--- src/rtl/g5_apblink_pkg.sv ---
// Shared definitions for the G5 APBLink initiator and slave:
// link command codes, slave FSM states, marker layout and lane helpers.
package g5_apblink_pkg;

  // Link commands carried on lnk_s_addr[1:0] while the slave is idle.
  localparam logic [1:0] CMD_NOOP  = 2'b00;
  localparam logic [1:0] CMD_WRITE = 2'b10;
  localparam logic [1:0] CMD_READ  = 2'b01;
  localparam logic [1:0] CMD_POLL  = 2'b11;

  // Bit positions inside the returned marker nibble.
  localparam int unsigned MARK_RDY_BIT = 2;
  localparam int unsigned MARK_ERR_BIT = 3;

  typedef enum logic [2:0] {
    S_IDLE,
    S_ADDR,
    S_SETUP,
    S_ACCESS,
    S_MARK,
    S_RDATA
  } state_e;

  // Marker nibble: ready always set, error as reported.
  function automatic logic [3:0] marker_of(input logic err);
    logic [3:0] m;
    m               = '0;
    m[MARK_RDY_BIT] = 1'b1;
    m[MARK_ERR_BIT] = err;
    return m;
  endfunction

  // Lane k carries bit 0 of byte k.
  function automatic logic [3:0] lanes_of(input logic [31:0] d);
    return {d[24], d[16], d[8], d[0]};
  endfunction

  // Shift every byte right by one so the next bit reaches the lane position.
  function automatic logic [31:0] byte_shr(input logic [31:0] d);
    return {1'b0, d[31:25], 1'b0, d[23:17], 1'b0, d[15:9], 1'b0, d[7:1]};
  endfunction

endpackage

--- src/rtl/g5_apblink_lane_deser.sv ---
// Address / write-data deserialiser for the APBLink slave.
// Each address lane and each data lane feeds its own byte, LSB first.
module g5_apblink_lane_deser
  import g5_apblink_pkg::*;
(
  input  logic        clk_i,
  input  logic        rst_i,
  input  logic        load_i,
  input  logic        shift_i,
  input  logic [2:0]  addr_lane_i,
  input  logic [3:0]  data_lane_i,
  output logic        last_o,
  output logic [23:0] addr_nxt_o,
  output logic [31:0] data_nxt_o
);

  logic [2:0]  cnt_q;
  logic [23:0] addr_q, addr_d;
  logic [31:0] data_q, data_d;

  // Next-state of the shift registers; exported so the final bit can be
  // used in the same cycle it arrives.
  always_comb begin
    addr_d = addr_q;
    data_d = data_q;
    if (shift_i) begin
      addr_d = {addr_lane_i[2], addr_q[23:17],
                addr_lane_i[1], addr_q[15:9],
                addr_lane_i[0], addr_q[7:1]};
      data_d = {data_lane_i[3], data_q[31:25],
                data_lane_i[2], data_q[23:17],
                data_lane_i[1], data_q[15:9],
                data_lane_i[0], data_q[7:1]};
    end
  end

  // Bit counter and shift registers.
  always_ff @(posedge clk_i) begin
    if (rst_i) begin
      cnt_q  <= '0;
      addr_q <= '0;
      data_q <= '0;
    end else begin
      if (load_i) begin
        cnt_q <= '0;
      end else if (shift_i) begin
        cnt_q <= cnt_q + 3'd1;
      end
      addr_q <= addr_d;
      data_q <= data_d;
    end
  end

  assign last_o     = shift_i && (cnt_q == 3'd7);
  assign addr_nxt_o = addr_d;
  assign data_nxt_o = data_d;

endmodule

--- src/rtl/g5_apblink_slave.sv ---
// G5 APBLink far-end slave: decodes link commands, replays them as APB
// master cycles and returns marker plus serialised read data.
module g5_apblink_slave
  import g5_apblink_pkg::*;
#(
  parameter int unsigned TIMEOUT_CYCLES = 1024
) (
  input  logic        pclk,
  input  logic        preset,
  input  logic        lnk_s_enable,
  input  logic [2:0]  lnk_s_addr,
  input  logic [3:0]  lnk_s_wdata,
  output logic [3:0]  lnk_s_rdata,
  output logic        m_psel,
  output logic        m_penable,
  output logic        m_pwrite,
  output logic [25:0] m_paddr,
  output logic [31:0] m_pwdata,
  output logic [3:0]  m_pstrb,
  input  logic [31:0] m_prdata,
  input  logic        m_pready,
  input  logic        m_pslverr
);

  localparam int unsigned TW = (TIMEOUT_CYCLES > 1) ? $clog2(TIMEOUT_CYCLES) : 1;
  localparam logic [TW-1:0] TO_LAST = (TIMEOUT_CYCLES == 0) ? '0 : TW'(TIMEOUT_CYCLES - 1);

  state_e        state_q;
  logic [23:0]   held_addr_q;
  logic [31:0]   rsh_q;
  logic [2:0]    rcnt_q;
  logic [TW-1:0] to_cnt_q;
  logic          psel_q, penable_q, pwrite_q;
  logic [25:0]   paddr_q;
  logic [31:0]   pwdata_q;
  logic [3:0]    pstrb_q;
  logic [3:0]    lnk_rdata_q;

  logic [1:0]    cmd;
  logic          accept_rw;
  logic          shift_en;
  logic          deser_last;
  logic [23:0]   addr_nxt;
  logic [31:0]   data_nxt;
  logic          timeout_hit;

  assign cmd         = lnk_s_addr[1:0];
  assign accept_rw   = (state_q == S_IDLE) && lnk_s_enable &&
                       ((cmd == CMD_WRITE) || (cmd == CMD_READ));
  assign shift_en    = (state_q == S_ADDR);
  assign timeout_hit = (TIMEOUT_CYCLES != 0) && (to_cnt_q == TO_LAST);

  g5_apblink_lane_deser u_deser (
    .clk_i       (pclk),
    .rst_i       (preset),
    .load_i      (accept_rw),
    .shift_i     (shift_en),
    .addr_lane_i (lnk_s_addr),
    .data_lane_i (lnk_s_wdata),
    .last_o      (deser_last),
    .addr_nxt_o  (addr_nxt),
    .data_nxt_o  (data_nxt)
  );

  // Link/APB sequencing FSM with registered APB and link outputs.
  always_ff @(posedge pclk) begin
    if (preset) begin
      state_q     <= S_IDLE;
      held_addr_q <= '0;
      rsh_q       <= '0;
      rcnt_q      <= '0;
      to_cnt_q    <= '0;
      psel_q      <= 1'b0;
      penable_q   <= 1'b0;
      pwrite_q    <= 1'b0;
      paddr_q     <= '0;
      pwdata_q    <= '0;
      pstrb_q     <= '0;
      lnk_rdata_q <= '0;
    end else begin
      case (state_q)
        S_IDLE: begin
          lnk_rdata_q <= '0;
          if (lnk_s_enable) begin
            case (cmd)
              CMD_WRITE, CMD_READ: begin
                pwrite_q <= (cmd == CMD_WRITE);
                pstrb_q  <= (cmd == CMD_WRITE) ? lnk_s_wdata : 4'h0;
                state_q  <= S_ADDR;
              end
              CMD_POLL: begin
                pwrite_q <= 1'b0;
                pstrb_q  <= '0;
                pwdata_q <= '0;
                paddr_q  <= {held_addr_q, 2'b00};
                psel_q   <= 1'b1;
                state_q  <= S_SETUP;
              end
              default: ;
            endcase
          end
        end
        S_ADDR: begin
          if (deser_last) begin
            held_addr_q <= addr_nxt;
            paddr_q     <= {addr_nxt, 2'b00};
            pwdata_q    <= pwrite_q ? data_nxt : '0;
            psel_q      <= 1'b1;
            state_q     <= S_SETUP;
          end
        end
        S_SETUP: begin
          penable_q <= 1'b1;
          to_cnt_q  <= '0;
          state_q   <= S_ACCESS;
        end
        S_ACCESS: begin
          if (m_pready) begin
            psel_q      <= 1'b0;
            penable_q   <= 1'b0;
            rsh_q       <= m_prdata;
            lnk_rdata_q <= marker_of(m_pslverr);
            state_q     <= S_MARK;
          end else if (timeout_hit) begin
            psel_q      <= 1'b0;
            penable_q   <= 1'b0;
            rsh_q       <= '0;
            lnk_rdata_q <= marker_of(1'b1);
            state_q     <= S_MARK;
          end else begin
            to_cnt_q <= to_cnt_q + 1'b1;
          end
        end
        S_MARK: begin
          if (pwrite_q) begin
            lnk_rdata_q <= '0;
            state_q     <= S_IDLE;
          end else begin
            lnk_rdata_q <= lanes_of(rsh_q);
            rsh_q       <= byte_shr(rsh_q);
            rcnt_q      <= '0;
            state_q     <= S_RDATA;
          end
        end
        S_RDATA: begin
          if (rcnt_q == 3'd7) begin
            lnk_rdata_q <= '0;
            state_q     <= S_IDLE;
          end else begin
            lnk_rdata_q <= lanes_of(rsh_q);
            rsh_q       <= byte_shr(rsh_q);
            rcnt_q      <= rcnt_q + 3'd1;
          end
        end
        default: state_q <= S_IDLE;
      endcase
    end
  end

  assign lnk_s_rdata = lnk_rdata_q;
  assign m_psel      = psel_q;
  assign m_penable   = penable_q;
  assign m_pwrite    = pwrite_q;
  assign m_paddr     = paddr_q;
  assign m_pwdata    = pwdata_q;
  assign m_pstrb     = pstrb_q;

endmodule

--- config.mk ---
export PLATFORM = asap7
export DESIGN_NAME = g5_apblink_slave
export DESIGN_NICKNAME = d
export VERILOG_FILES = /design/src/rtl/g5_apblink_pkg.sv /design/src/rtl/g5_apblink_lane_deser.sv /design/src/rtl/g5_apblink_slave.sv
export SDC_FILE = /design/constraint.sdc
export NUM_CORES = 1
export LEC_CHECK = 0
export BUFFER_PORTS_ARGS = -buffer_cell BUFx2_ASAP7_75t_R
export CORE_ASPECT_RATIO = 0.7
export CORE_MARGIN = 1
export CORE_UTILIZATION = 45
export CORNER = TC
export CTS_BUF_LIST = BUFx4_ASAP7_75t_R BUFx8_ASAP7_75t_R
export DETAILED_ROUTE_END_ITERATION = 7
export PLACE_DENSITY = 0.66
export SETUP_SLACK_MARGIN = 40.0
export SKIP_CTS_REPAIR_TIMING = 1
export SLEW_MARGIN = 20
export SYNTH_ARGS = -nofsm -noshare
export SYNTH_HDL_FRONTEND = slang
export SYNTH_SLANG_ARGS = --single-unit
--- constraint.sdc ---
# times in ps, capacitances in fF
create_clock -name pclk -period 900 [get_ports pclk]
set_input_delay 180 -clock pclk [delete_from_list [all_inputs] [get_ports pclk]]
set_output_delay 180 -clock pclk [all_outputs]
set_load 2 [all_outputs]
==> impl_metrics.ini <==
[die]
coreArea_um2 = 276
initial_core_util_pct = 46.1
die_w_um = 22.1
rows = 51
ioPinCount = 113
die_h_um = 16.1
dieArea_um2 = 355

[clocking]
cts_tree = done
path_clk_slew_ps = 20
clock_latency_ps = 84
cts_inserted_buffers = 17
cts_buffer_depth = 2
htreeDepth = 4
cts.sinks = 191
cts-root-buf = BUFx4

[logic_synthesis]
syn_area_um2 = 127
avgSynthCellArea_um2 = 0.129
ys_seq_area_share_pct = 43.8
yosysWarnings = 1
ys_types = 31
ys_ff_latch = 191
synth_cells = 990

[run_status]
status = complete, no violations

[placed_design]
dp_hpwl_um = 1460
dpl_cell_area_um2 = 132
routabilityCongestion = 0.537
io_buffers = 110

[route]
vias = 8558
avgViaCountPerCell = 7.36
m3_length_um = 1010
firstDrtPassIters = 4
wl_um = 2320
drc = 0
detail-route-antenna-nets = 0
m4_length_um = 208
m2_length_um = 1040
wl_per_cell_um = 2.00
drtIter0Drc = 289

[power_and_ir_drop]
sw_frac_of_total_pct = 36.4
p_sw_mw = 0.339
clock_power_share_pct = 18.7
vdd_drop_max_mv = 2.10
cell_internal_pwr_mw = 0.593
p_per_area_nw_per_um2 = 6750
leakage_nw = 125
p_comb_share_pct = 38.9
pwr-share-seq_pct = 42.4

[worst_setup_path]
r2r_end = rsh_q[0]$_SDFFE_PP0P_
critPathKind = flip-flop to flip-flop
critPathCaptureType = flip-flop
arrival_ps = 655
reg2regPathDepth = 5
ff2ff_setup_slack_ps = 318
required_ps = 973
path_max_fanout = 34
r2r_start = state_q[1]$_SDFFE_PP0P_
start_kind = flip-flop

[sta]
finalCritPeriodShare_pct = 64.7
slew-limit-headroom_pct = 27.7
fin_crit_ps = 582
drv_slew = 0
max_freq_ghz = 1.72
fin_setup_tns_ps = 0
rsz0062_at_grt = no
worstMarginPinSlew_ps = 231
setup_violations = 0
finalClockSkew_ps = 6.20
hold_viol = 0

[finish]
layout_commonest_cell = DFFHQNx1
nNetsFinal = 1092
area_growth_pct = 8.35
seqCellArea_um2 = 55.7
post-route-util_pct = 50.0
multi_input_area_um2 = 58.7
drive_gt1_share_pct = 31.5
mostFrequentLayoutCells = DFFHQNx1, INVx1, OA211x2
filler_cell_count = 1426
finalInstanceArea_um2 = 138
num_antenna_cells = 0

[worst_hold_path]
worstHoldStart = m_paddr[9]$_SDFFE_PP0P_
min_path_cells = 1
min_delay_worst_endpoint = m_paddr[9]$_SDFFE_PP0P_
hp-class = flip-flop to flip-flop

[global_routing]
grt_start_max_net_pins = 115
grt_pass1_vias = 7677
grt_overflow = 0
grt_pass1_wl_um = 3740
grt_util_all_layers_pct = 7.91

[job]
cap_viol_max_count = 0
## metal layers
metal / part of all wire, % / GRT usage (%) / vias up
M1: - / - / 3478
M2: 45 / 20.9 / 4571
M3: 43 / 13.4 / 428
M4: 9.0 / 2.70 / 81
M5: 2.8 / 2.05 / 0
M6: 0 / 0 / 0
M7: 0 / 0 / -
## state kept, by name, indices dropped and copies added (netlist names)
| name | count |
|---|---|
| u_deser.addr_q | 21 |
| m_pstrb | 4 |
| m_paddr | 24 |
| to_cnt_q | 10 |
| lnk_s_rdata | 4 |
| m_psel | 1 |
| rsh_q | 32 |
| m_pwrite | 1 |
| held_addr_q | 24 |
| m_pwdata | 32 |
| state_q | 3 |
| u_deser.data_q | 28 |
| u_deser.cnt_q | 3 |
| m_penable | 1 |
| rcnt_q | 3 |
## synth_stat cells, drive strengths merged
master	number	area, um2
NOR2	14	1.22
OA211	145	16.9
OR4	5	0.539
AO21	59	5.16
AO32	3	0.350
AOI221	1	0.204
AOI211	23	4.02
NAND2	118	10.3
OA22	4	0.583
INV	148	6.47
AND4	1	0.102
OR5	2	0.233
BUF	81	6.37
OR2	6	0.612
OAI21	13	1.52
OR3	76	6.65
AO221	2	0.292
TIELO	1	0.0437
AND3	35	3.06
AND2	12	1.05
XNOR2	1	0.160
AOI21	36	4.20
OA21	11	1.12
OA31	1	0.219
NOR3	1	0.160
DFFHQN	191	55.7
## cells by family after synthesis
family,share of synthesized area [%]
AOI/OAI and AO/OA,27.2
xor gates and xnor gates,0.126
buffers and inverters,10.1
DFF,43.8
other,0.0344
and+or+nand+nor,18.8
## power groups by stage
| stage | Clock, mW | Sequential, mW | Combinational, mW |
|---|---|---|---|
| 2_1_floorplan | 0 | 0.398 | 0.334 |
| 3_3_place_gp | 0 | 0.410 | 0.354 |
| 3_5_place_dp | 0 | 0.410 | 0.355 |
| 4_1_cts | 0.177 | 0.399 | 0.357 |
| 5_1_grt | 0.184 | 0.398 | 0.385 |
| 6_report | 0.175 | 0.395 | 0.362 |
## worst max-delay path: stages, from the launching register on
cell      delay [ps]
DFFHQNx1          84
INVx1             98
OR4x1             61
NAND2x1           98
NOR2x1           147
OA211x2           73
## area by class of cell
type                    count  area share, %
multi-input cells         569           42.6
flip-flops and latches    191           40.4
repair buffers            119           6.82
inverters                 148           4.72
clock buffers              20           2.38
well taps                 102           2.16
clock inverters            12          0.920
tie cells                   2         0.0634
## worst max path at each step
| stage | startpoint | to | cells past startpoint |
|---|---|---|---|
| 2_1_floorplan | m_pready | rsh_q[25]$_SDFFE_PP0P_ | 6 |
| 3_3_place_gp | m_pready | rsh_q[20]$_SDFFE_PP0P_ | 6 |
| 3_5_place_dp | m_pready | rsh_q[20]$_SDFFE_PP0P_ | 6 |
| 4_1_cts | state_q[1]$_SDFFE_PP0P_ | rsh_q[24]$_SDFFE_PP0P_ | 5 |
| 5_1_grt | state_q[1]$_SDFFE_PP0P_ | rsh_q[30]$_SDFFE_PP0P_ | 5 |
| 6_report | state_q[1]$_SDFFE_PP0P_ | rsh_q[0]$_SDFFE_PP0P_ | 5 |
## per-stage QoR
step           total power, mW  setup WS, ps  hold WS (ps)  std cells
2_1_floorplan            0.732           533          56.4        991
5_1_grt                  0.967           289          61.7       1163
6_report                 0.931           318          59.2       1163
3_5_place_dp             0.765           320          59.2       1127
4_1_cts                  0.932           322          59.6       1159
3_3_place_gp             0.764           325          58.6       1127
Note: power is estimated with default switching activity, not from simulation.
